`src/rtl/uart_tx_arbiter_if.sv`:
```
// uart_tx_arbiter_if: two byte-source handshakes plus the serializer load/busy link
interface uart_tx_arbiter_if #(parameter int DATA_W = 8);
  logic s0_valid, s0_last, s0_ready;
  logic [DATA_W-1:0] s0_data;
  logic s1_valid, s1_last, s1_ready;
  logic [DATA_W-1:0] s1_data;
  logic tx_start, tx_busy;
  logic [DATA_W-1:0] tx_data;
  logic [1:0] grant;
  modport master (
    output s0_valid, s0_data, s0_last, s1_valid, s1_data, s1_last, tx_busy,
    input  s0_ready, s1_ready, tx_start, tx_data, grant
  );
  modport slave (
    input  s0_valid, s0_data, s0_last, s1_valid, s1_data, s1_last, tx_busy,
    output s0_ready, s1_ready, tx_start, tx_data, grant
  );
endinterface

```
`src/rtl/uart_tx_arbiter.sv`:
```
// uart_tx_arbiter: shares one UART serializer between two byte channels with message lock and length cap
// Define UART_ARB_RR_EN for round-robin ties; otherwise channel 0 has fixed priority.
module uart_tx_arbiter #(
  parameter int DATA_W = 8,
  parameter int LOCK_MAX = 16
) (
  input logic clk,
  input logic rst,
  uart_tx_arbiter_if.slave bus
);
  typedef enum logic [1:0] {IDLE, START, WAIT_ACK, WAIT_DONE} state_t;
  localparam logic [7:0] CNT_LIM = 8'(LOCK_MAX - 1);
  state_t state, nxt;
  logic [DATA_W-1:0] data_q;
  logic [7:0] cnt;
  logic owner, locked, sel, sel_valid, sel_last, acc, tie, hold;
`ifdef UART_ARB_RR_EN
  logic last_ch;
  always_ff @(posedge clk or posedge rst)
    if (rst) last_ch <= 1'b1;
    else if (acc) last_ch <= sel;
  assign tie = ~last_ch;
`else
  assign tie = 1'b0;
`endif
  always_ff @(posedge clk or posedge rst)
    if (rst) state <= IDLE;
    else state <= nxt;
  always_comb begin
    sel = locked ? owner : (bus.s0_valid && bus.s1_valid) ? tie : bus.s1_valid;
    sel_valid = sel ? bus.s1_valid : bus.s0_valid;
    sel_last = sel ? bus.s1_last : bus.s0_last;
    acc = !rst && state == IDLE && sel_valid;
    nxt = state == IDLE ? (acc ? START : IDLE) :
          state == START ? WAIT_ACK :
          bus.tx_busy ? WAIT_DONE :
          state == WAIT_ACK ? WAIT_ACK : IDLE;
    hold = !sel_last && cnt < CNT_LIM;
    bus.s0_ready = acc && !sel;
    bus.s1_ready = acc && sel;
    bus.tx_start = state == START;
    bus.tx_data = data_q;
    bus.grant = (state != IDLE || locked) ? {owner, !owner} : 2'b00;
  end
  // hold: this byte keeps the channel locked; otherwise the message (or its cap) ends here
  always_ff @(posedge clk or posedge rst)
    if (rst) begin
      data_q <= '0;
      owner <= 1'b0;
      locked <= 1'b0;
      cnt <= 8'd0;
    end else if (acc) begin
      data_q <= sel ? bus.s1_data : bus.s0_data;
      owner <= sel;
      locked <= hold;
      cnt <= hold ? cnt + 8'd1 : 8'd0;
    end
endmodule

```
`src/flat_wrapper.sv`:
```
// flat-port wrapper written by rule: the top's interface ports become plain ports
module uart_tx_arbiter_flat 
#(
  parameter int DATA_W = 8,
  parameter int LOCK_MAX = 16
)
  (clk, rst, bus_s0_valid, bus_s0_data, bus_s0_last, bus_s1_valid, bus_s1_data, bus_s1_last, bus_tx_busy, bus_s0_ready, bus_s1_ready, bus_tx_start, bus_tx_data, bus_grant);
  uart_tx_arbiter_if #(.DATA_W(DATA_W)) bus_i ();
  input logic clk;
  input logic rst;
  input wire logic [$bits(bus_i.s0_valid)-1:0] bus_s0_valid;
  input wire logic [$bits(bus_i.s0_data)-1:0] bus_s0_data;
  input wire logic [$bits(bus_i.s0_last)-1:0] bus_s0_last;
  input wire logic [$bits(bus_i.s1_valid)-1:0] bus_s1_valid;
  input wire logic [$bits(bus_i.s1_data)-1:0] bus_s1_data;
  input wire logic [$bits(bus_i.s1_last)-1:0] bus_s1_last;
  input wire logic [$bits(bus_i.tx_busy)-1:0] bus_tx_busy;
  output wire logic [$bits(bus_i.s0_ready)-1:0] bus_s0_ready;
  output wire logic [$bits(bus_i.s1_ready)-1:0] bus_s1_ready;
  output wire logic [$bits(bus_i.tx_start)-1:0] bus_tx_start;
  output wire logic [$bits(bus_i.tx_data)-1:0] bus_tx_data;
  output wire logic [$bits(bus_i.grant)-1:0] bus_grant;
  assign bus_i.s0_valid = bus_s0_valid;
  assign bus_i.s0_data = bus_s0_data;
  assign bus_i.s0_last = bus_s0_last;
  assign bus_i.s1_valid = bus_s1_valid;
  assign bus_i.s1_data = bus_s1_data;
  assign bus_i.s1_last = bus_s1_last;
  assign bus_i.tx_busy = bus_tx_busy;
  assign bus_s0_ready = bus_i.s0_ready;
  assign bus_s1_ready = bus_i.s1_ready;
  assign bus_tx_start = bus_i.tx_start;
  assign bus_tx_data = bus_i.tx_data;
  assign bus_grant = bus_i.grant;
  uart_tx_arbiter #(.DATA_W(DATA_W), .LOCK_MAX(LOCK_MAX)) u_core (.clk(clk), .rst(rst), .bus(bus_i));
endmodule
```
`config.mk`:
```
export PLATFORM = ihp-sg13g2
export DESIGN_NAME = uart_tx_arbiter_flat
export DESIGN_NICKNAME = d
export VERILOG_FILES = /design/src/rtl/uart_tx_arbiter_if.sv /design/src/rtl/uart_tx_arbiter.sv /design/src/flat_wrapper.sv
export SDC_FILE = /design/constraint.sdc
export NUM_CORES = 1
export LEC_CHECK = 0
export BUFFER_PORTS_ARGS = -buffer_cell sg13g2_buf_2
export CORE_AREA = 22 22 85 88
export DETAILED_ROUTE_END_ITERATION = 10
export DIE_AREA = 0 0 107 110
export GPL_ROUTABILITY_DRIVEN = 0
export PLACE_DENSITY_LB_ADDON = 0.05
export SETUP_SLACK_MARGIN = 0.1
export SYNTH_ARGS = -nofsm -noshare
export SYNTH_HDL_FRONTEND = slang
export SYNTH_SLANG_ARGS = --single-unit
```
`constraint.sdc`:
```
create_clock -name clk -period 1.06 [get_ports clk]
set_clock_uncertainty 0.05 [all_clocks]
set_input_delay 0.106 -clock clk [delete_from_list [all_inputs] [get_ports clk]]
set_output_delay 0.106 -clock clk [all_outputs]
set_load 0.1 [all_outputs]
```
==> metrics.cfg, run 1 <==
[critical_path]
worst-path-buf-inv = 3
required_ns = 0.90
arrival_ns = 0.98
crit_type = reg -> out
startpoint_type = register
slowest_delay_ns = 0.21
cp_max_fo = 4
worstSetupEndpointType = output pin
critPathTopFamily = simple AND/OR/NAND/NOR gates
cp_common_cell = and2_2
path_cells = buf_2 > nand3_1 > and2_2 > buf_8 > and2_2 > buf_16
cp.depth = 6
reg2reg_depth = 8
slowest_stage = dfrbpq_2

[hold_path]
hold_class = in -> reg
min_path_cells = 2

[timing]
fin_crit_sh_pct = 107
worst_pin_slew_ns = 0.238
hold_ws_ns = 0.0828
grt_setup_unrepaired = yes
drv_fanout = 0
slew_violations = 0
setup_viol = 11
setup_slack_ns = -0.0748
period_needed_ns = 1.13
hold_viol = 0
slew_headroom_pct = 90.5
fmaxAchievable_ghz = 0.881

[clock_tree]
path_clk_slew_ns = 0.06
clockBufferDepth = 2
postCtsHoldBufs = 0
tritoncts = built
clkSinkCount = 16
clockRootBuffer = buf_2
htreeDepth = 2
clock_latency_ns = 0.18
cts_buffers = 5

[floorplan]
core_um2 = 4040
nWellTaps = 0
initial_core_util_pct = 38.7
die_h_um = 110
die_area_um2 = 11800
die_w_um = 107
io_pins = 36
rows = 17

[pwr]
total_leakage_power_nw = 125
ir_worst_vdd_v = 0.0133
power_density_nw_per_um2 = 1430
power.total_w = 0.00342

[route]
drc = 0
ant_nets = 0
vias = 730
drt-vias-per-instance = 5.03
routedWlPerCell_um = 24.4
drtIter0Drc = 31
finalWirelength_um = 3540
first_pass_iters = 4

[place]
place_inst = 122
dpl_cell_area_um2 = 2030
port_buffers = 35
dp_hpwl_um = 2660

[run]
maxCapViolations = 0

[synthesis]
yosysUniqueCellTypes = 20
synth-seq-cells = 16
syn_nets = 101
yosysWarnings = 1
synthCells = 78
avgSynthCellArea_um2 = 20.1
syn_area_um2 = 1560
ys_seq_area_share_pct = 50.1

[cells_and_area]
stdcell_area_um2 = 2380
instances_no_fill = 145
num_antenna_cells = 0
final_nets = 167
area_growth_pct = 52.4
final_cell_mix = 42 x buf_2, 17 x buf_1, 16 x mux2_1
final_core_util_pct = 59.0
drive_gt1_share_pct = 49.0
layout_commonest_cell = buf_2

[global_route]
grt_pass1_vias = 802
grt.total_usage_pct = 4.41
grt_pass1_wl_um = 5400
grt_antenna_before_repair = 0
grt_overflow = 0
grt_max_degree = 9

[run_status]
violations = setup timing
status = finished with violations

## per-stage QoR
stage	setup WS (ns)	setup TNS [ns]
2_1_floorplan	-0.0356	-0.0356
3_3_place_gp	-0.000192	-0.000367
3_5_place_dp	-0.0239	-0.0510
4_1_cts	-0.0669	-0.109
5_1_grt	-0.136	-1.05
6_report	-0.0748	-0.413
## logic make-up after synthesis
family,count (synthesis),share of synthesized area (%)
AOI/OAI and AO/OA,13,8.70
buffers and inverters,7,6.73
DFF,16,50.1
muxes,17,19.8
and+or+nand+nor,25,14.6
## cell usage after synthesis (all sizes together)
cell	n	area, um2
buf	3	83.5
mux2	17	310
nand2b	2	18.1
nor4	4	54.4
o21ai	5	45.4
and2	3	27.2
nand2	5	36.3
nor3	1	9.07
nor2	6	43.5
nand3	1	9.07
nand3b	1	12.7
nor2b	2	18.1
dfrbpq	16	784
a21o	5	63.5
inv	4	21.8
a21oi	3	27.2
## where the power goes
| group | internal, W | switching (W) |
|---|---|---|
| clock network | 0.000125 | 0.000138 |
| registers | 0.00118 | 0.000108 |
| logic | 0.000755 | 0.00111 |
## worst reg2reg max path, stage by stage (launching register included)
cell and delay, ns:
dfrbpq_2 0.21, buf_2 0.08, nand3_1 0.11, and2_2 0.13
buf_1 0.07, buf_2 0.07, buf_8 0.08, buf_16 0.08
mux2_1 0.12
## cell type report
type                            instances  area, um2
Fill cell                             217       1660
Sequential cell                        16        791
Timing Repair Buffer                   62        762
Multi-Input combinational cell         55        742
Clock buffer                            8       67.1
Inverter                                4       21.8
## sequential cells by signal, summed over array words and instances, names as in the netlist
| register | cells |
|---|---|
| u_core.cnt | 4 |
| u_core.state | 2 |
| u_core.owner | 1 |
| u_core.bus.tx_data | 8 |
| u_core.locked | 1 |
## per-layer routing
metal	GRT usage, %	routed length, um	part of all wire (%)
Metal5	0	0	0
Metal3	6.66	1410	40
Metal4	0	18	0.51
Metal2	11.5	2120	60
## worst paths after layout
kind                                                   start                                 to  slack (ns)
min                                              bus_tx_busy          u_core.state[0]$_DFF_PP0_        0.08
min reg2reg                u_core.bus.tx_data[1]$_DFFE_PP0P_  u_core.bus.tx_data[1]$_DFFE_PP0P_        0.27
min in group asynchronous                                rst          u_core.locked$_DFFE_PP0P_        0.10
max reg2reg                        u_core.locked$_DFFE_PP0P_  u_core.bus.tx_data[5]$_DFFE_PP0P_       -0.06
max in group asynchronous                                rst  u_core.bus.tx_data[5]$_DFFE_PP0P_        0.55
max                                u_core.locked$_DFFE_PP0P_                       bus_s1_ready       -0.07
## timing repair
| item | CTS | global route |
|---|---|---|
| gates resized for setup | 22 | 6 |
| pin swaps | 10 | 8 |
| endpoints found under the setup margin | 16 | 20 |
| setup buffers | 13 | 2 |
No activity file was read; power rests on OpenSTA's default activity.
==> inputs of run 2 (changes only) <==
PLACE_DENSITY = 0.68   (was default)
PLACE_DENSITY_LB_ADDON = default   (was 0.05)
==> metrics.cfg, run 2 (synthesis gave the netlist of run 1 again) <==
[run_status]
status = finished with violations
violations = setup timing

[critical_path]
reg2reg_from = u_core.locked$_DFFE_PP0P_
cp_max_fo = 4  ; unchanged
worstSetupEndpointType = output pin
startpoint_type = register
required_ns = 0.90  ; about the same
arrival_ns = 0.98  ; about the same
worst-r2r-setup-slack_ns = -0.07  ; about the same
crit_type = reg -> out
startpoint = u_core.locked$_DFFE_PP0P_

[timing]
grt_setup_unrepaired = yes
period_needed_ns = 1.14  ; +0.00150 ns
fin_crit_sh_pct = 107  ; +0.14 points
fmaxAchievable_ghz = 0.880  ; -0.13%
slew_headroom_pct = 91.1  ; +0.63 points
slew_violations = 0  ; unchanged
setup_slack_ns = -0.0763  ; -0.00150 ns
setup_total_negative_slack_ns = -0.610  ; -0.197 ns
hold_viol = 0  ; unchanged
setup_viol = 12  ; +1
worst_pin_slew_ns = 0.223  ; -0.0157 ns
drv_fanout = 0  ; unchanged

[place]
port_buffers = 35  ; unchanged
dp_hpwl_um = 2620  ; -1.4%
dpl_cell_area_um2 = 2020  ; -0.36%

[route]
routedWlPerCell_um = 24.1  ; -1.1%
vias = 762  ; +4.4%
drc = 0  ; unchanged
drtIter0Drc = 86  ; +180%
first_pass_iters = 4  ; unchanged
finalWirelength_um = 3550  ; +0.23%
drt-vias-per-instance = 5.18  ; +3.0%
ant_nets = 0  ; unchanged

[hold_path]
hold_class = in -> reg
min_from = bus_tx_busy

[clock_tree]
cts_buffers = 5  ; unchanged
clockRootBuffer = buf_2
postCtsHoldBufs = 0  ; unchanged
htreeDepth = 2  ; unchanged
clockBufferDepth = 2  ; unchanged
path_clk_slew_ns = 0.05  ; about the same
tritoncts = built
clock_latency_ns = 0.18  ; about the same
clkSinkCount = 16  ; unchanged

[pwr]
power_frac_comb_pct = 53.7  ; -0.8 points
ir_worst_vdd_v = 0.00873  ; -35%
power_density_nw_per_um2 = 1430  ; about the same
netSwitchingFraction_pct = 40.1  ; +0.47 points
p_clk_share_pct = 7.7  ; about the same
total_leakage_power_nw = 126  ; +0.86%
power_frac_seq_pct = 38.6  ; +0.8 points
internal_power_w = 0.00201  ; -2.7%
p_switching_w = 0.00135  ; -0.74%

[floorplan]
die_w_um = 107  ; unchanged
rows = 17  ; unchanged
core_um2 = 4040  ; unchanged
initial_core_util_pct = 38.7  ; unchanged
die_area_um2 = 11800  ; unchanged
nWellTaps = 0  ; unchanged
io_pins = 36  ; unchanged
die_h_um = 110  ; unchanged

[cells_and_area]
nFillCells = 224  ; +3.2%
layout_commonest_cell = buf_2
num_antenna_cells = 0  ; unchanged
area_growth_pct = 49.5
largest_reg_flops = 8  ; unchanged
final_cell_mix = 46 x buf_2, 17 x buf_1, 16 x mux2_1
final_nets = 169  ; +1.2%
stdcell_area_um2 = 2340  ; -1.9%
drive_gt1_share_pct = 49.0  ; about the same

[global_route]
grt_overflow = 0  ; unchanged
grt_antenna_before_repair = 0  ; unchanged
grt.total_usage_pct = 4.47  ; +0.054 points
grt_pass1_vias = 799  ; -0.37%
grt_pass1_wl_um = 5390  ; -0.28%
grt_max_degree = 9  ; unchanged

[run]
maxCapViolations = 0  ; unchanged

[run 2: cell count changes in the layout (fill, tap and decap cells not counted)]
cell / delta
nor4_2: -1
nor3_2: -1
nor3_1: +1
nor4_1: +1
a21oi_2: +1
buf_16: -1
buf_2: +4
buf_8: -1
a21oi_1: -1
[run 2: per-layer routing]
metal | track usage [%] | vias up | wire (um)
Metal1 | - | 419 | -
Metal2 | 12.9 | 329 | 2300
Metal3 | 5.57 | 14 | 1130
Metal4 | 0.245 | 0 | 115
Metal5 | 0 | - | 0
[run 2: area by class of cell]
class                           instances  area (um2)  share of cell area [%]
Timing Repair Buffer                   64         729                    31.2
Inverter                                4        21.8                   0.931
Clock buffer                            8        67.1                    2.87
Sequential cell                        16         791                    33.8
Multi-Input combinational cell         55         729                    31.2
[run 2: worst max-delay path, stage by stage (launching register included)]
cell and delay, ns:
dfrbpq_2 0.22, buf_2 0.08, nand3_1 0.10, and2_2 0.13, buf_8 0.07, and2_2 0.09, buf_16 0.09
[run 2: repair_timing]
| action | CTS | global route |
|---|---|---|
| setup buffers | 11 | 5 |
| gates resized for setup | 18 | 7 |
| pin swaps | 10 | 5 |
| endpoints found under the setup margin | 18 | 20 |
[run 2: path summary, 6_finish.rpt]
path,to,cells after the start
setup reg to reg,u_core.bus.tx_data[4]$_DFFE_PP0P_,8
min in group asynchronous,u_core.locked$_DFFE_PP0P_,2
hold reg to reg,u_core.bus.tx_data[6]$_DFFE_PP0P_,1
setup / recovery,bus_s1_ready,6
hold / removal,u_core.state[0]$_DFF_PP0_,2
max in group asynchronous,u_core.bus.tx_data[0]$_DFFE_PP0P_,3
[run 2: metrics by stage]
stage / worst slack [ns] / utilization, % / instances / hold WS, ns / total power, W
2_1_floorplan: -0.0356 / - / 78 / 0.188 / 0.00255
3_3_place_gp: -0.0127 / 50.1 / 123 / 0.235 / 0.00292
3_5_place_dp: -0.0507 / 50.1 / 123 / 0.246 / 0.00294
4_1_cts: -0.0790 / 56.4 / 142 / 0.0731 / 0.00332
5_1_grt: -0.145 / 57.9 / 147 / 0.0636 / 0.00351
6_report: -0.0763 / 57.9 / 147 / 0.0792 / 0.00335
[run 2: power groups by stage]
stage	Sequential [W]	Combinational, W	Clock, W
floorplan	0.00179	0.000757	0
global placement	0.00130	0.00161	0
detailed placement	0.00131	0.00163	0
CTS	0.00130	0.00176	0.000262
global route	0.00132	0.00190	0.000289
finish	0.00130	0.00180	0.000257
==> inputs of run 3 (changes only) <==
clock period = 1.12 ns   (was 1.06 ns; I/O delays follow)
==> metrics.cfg, run 3 (synthesis gave the netlist of run 1 again) <==
[run_status]
status = finished with violations
violations = setup timing

[global_route]
grt_max_degree = 9  ; unchanged
grt_antenna_before_repair = 0  ; unchanged
grt_pass1_wl_um = 5430  ; +0.80%
grt_overflow = 0  ; unchanged
grt_pass1_vias = 795  ; -0.50%
grt.total_usage_pct = 4.52  ; +0.054 points

[floorplan]
rows = 17  ; unchanged
die_h_um = 110  ; unchanged
die_w_um = 107  ; unchanged
nWellTaps = 0  ; unchanged
core_um2 = 4040  ; unchanged
die_area_um2 = 11800  ; unchanged
io_pins = 36  ; unchanged
initial_core_util_pct = 38.7  ; unchanged

[timing]
grt_setup_unrepaired = yes
hold_viol = 0  ; unchanged
slew_headroom_pct = 91.4  ; +0.23 points
fin_crit_sh_pct = 105
fmaxAchievable_ghz = 0.852
setup_viol = 2  ; -10
setup_total_negative_slack_ns = -0.0758  ; +0.534 ns
setup_slack_ns = -0.0540  ; +0.0223 ns
slew_violations = 0  ; unchanged
worst_pin_slew_ns = 0.217  ; -0.00589 ns
period_needed_ns = 1.17
drv_fanout = 0  ; unchanged

[pwr]
power_frac_seq_pct = 38.1  ; -0.5 points
power_frac_comb_pct = 54.0  ; +0.3 points
ir_worst_vdd_v = 0.0111  ; +27%
total_leakage_power_nw = 130  ; +3.0%
p_switching_w = 0.00131  ; -3.0%
p_clk_share_pct = 7.9  ; +0.2 points
power_density_nw_per_um2 = 1440  ; +0.31%
netSwitchingFraction_pct = 40.2  ; +0.053 points
internal_power_w = 0.00194  ; -3.2%

[clock_tree]
htreeDepth = 2  ; unchanged
postCtsHoldBufs = 0  ; unchanged
path_clk_slew_ns = 0.06  ; about the same
clockRootBuffer = buf_2
clkSinkCount = 16  ; unchanged
tritoncts = built
clock_latency_ns = 0.19  ; about the same
clockBufferDepth = 2  ; unchanged
cts_buffers = 5  ; unchanged

[cells_and_area]
final_cell_mix = 37 x buf_2, 16 x mux2_1, 12 x dfrbpq_1
drive_gt1_share_pct = 49.3  ; +0.27 points
layout_commonest_cell = buf_2
num_antenna_cells = 0  ; unchanged
area_growth_pct = 44.4
largest_reg_flops = 8  ; unchanged
final_nets = 156  ; -7.7%
stdcell_area_um2 = 2260  ; -3.4%

[run]
maxCapViolations = 0  ; unchanged

[route]
finalWirelength_um = 3590  ; +1.0%
drtIter0Drc = 48  ; -44%
ant_nets = 0  ; unchanged
routedWlPerCell_um = 26.8  ; +11%
vias = 733  ; -3.8%
drt-vias-per-instance = 5.47  ; +5.5%
first_pass_iters = 4  ; unchanged
drc = 0  ; unchanged

[critical_path]
required_ns = 0.96  ; +0.06 ns
startpoint_type = register
crit_type = reg -> out
worstSetupEndpointType = output pin
cp_max_fo = 4  ; unchanged
arrival_ns = 1.01  ; +0.03 ns

[place]
dpl_cell_area_um2 = 1970  ; -2.6%
port_buffers = 35  ; unchanged
dp_hpwl_um = 2620  ; -0.13%

[hold_path]
hold_class = in -> reg

run 3: power groups by stage:
| stage | sequential (W) | combinational (W) | clock (W) |
|---|---|---|---|
| 2_1_floorplan | 0.00169 | 0.000716 | 0 |
| 3_3_place_gp | 0.00125 | 0.00147 | 0 |
| 4_1_cts | 0.00124 | 0.00161 | 0.000256 |
| 3_5_place_dp | 0.00125 | 0.00149 | 0 |
| 6_report | 0.00124 | 0.00175 | 0.000257 |
| 5_1_grt | 0.00126 | 0.00184 | 0.000285 |
run 3: final cells by class:
type,count,area [um2]
multi-input combinational,55,738
clock buffer,8,67.1
timing repair buffer,51,640
inverter,4,21.8
fill,221,1780
sequential,16,791
run 3: worst paths after layout:
check | start | end | slack [ns] | cells past startpoint
max | u_core.owner$_DFFE_PP0P_ | bus_s1_ready | -0.05 | 5
min | bus_tx_busy | u_core.state[0]$_DFF_PP0_ | 0.06 | 2
max reg2reg | u_core.owner$_DFFE_PP0P_ | u_core.cnt[1]$_DFFE_PP0P_ | 0.02 | 7
min reg2reg | u_core.bus.tx_data[1]$_DFFE_PP0P_ | u_core.bus.tx_data[1]$_DFFE_PP0P_ | 0.27 | 1
max in group asynchronous | rst | u_core.bus.tx_data[4]$_DFFE_PP0P_ | 0.59 | 3
min in group asynchronous | rst | u_core.owner$_DFFE_PP0P_ | 0.21 | 2
run 3: through the flow:
step	hold WS [ns]	power, W	std cells	setup WS [ns]	util [%]
4_1_cts	0.0686	0.00311	133	-0.0158	53.7
2_1_floorplan	0.194	0.00241	78	0.0244	-
3_5_place_dp	0.248	0.00274	118	0.0114	48.8
6_report	0.0646	0.00325	134	-0.0540	55.9
3_3_place_gp	0.240	0.00272	118	0.0431	48.8
5_1_grt	0.0453	0.00339	134	-0.0963	55.9
run 3: repair_timing:
item	4_1_cts	5_1_grt
setup buffers	7	1
pin swaps	4	7
setup endpoints to repair	16	18
gates resized for setup	14	9
run 3: worst max-delay path, stage by stage, from the launching register on:
cell      delay, ns
dfrbpq_2       0.22
nand2b_1       0.08
nand3_1        0.16
and2_2         0.16
and2_2         0.11
buf_16         0.09
run 3: layer usage:
layer | routed length [um] | GRT usage [%]
Metal5 | 0 | 0
Metal4 | 42 | 0
Metal3 | 1110 | 5.73
Metal2 | 2440 | 13.2
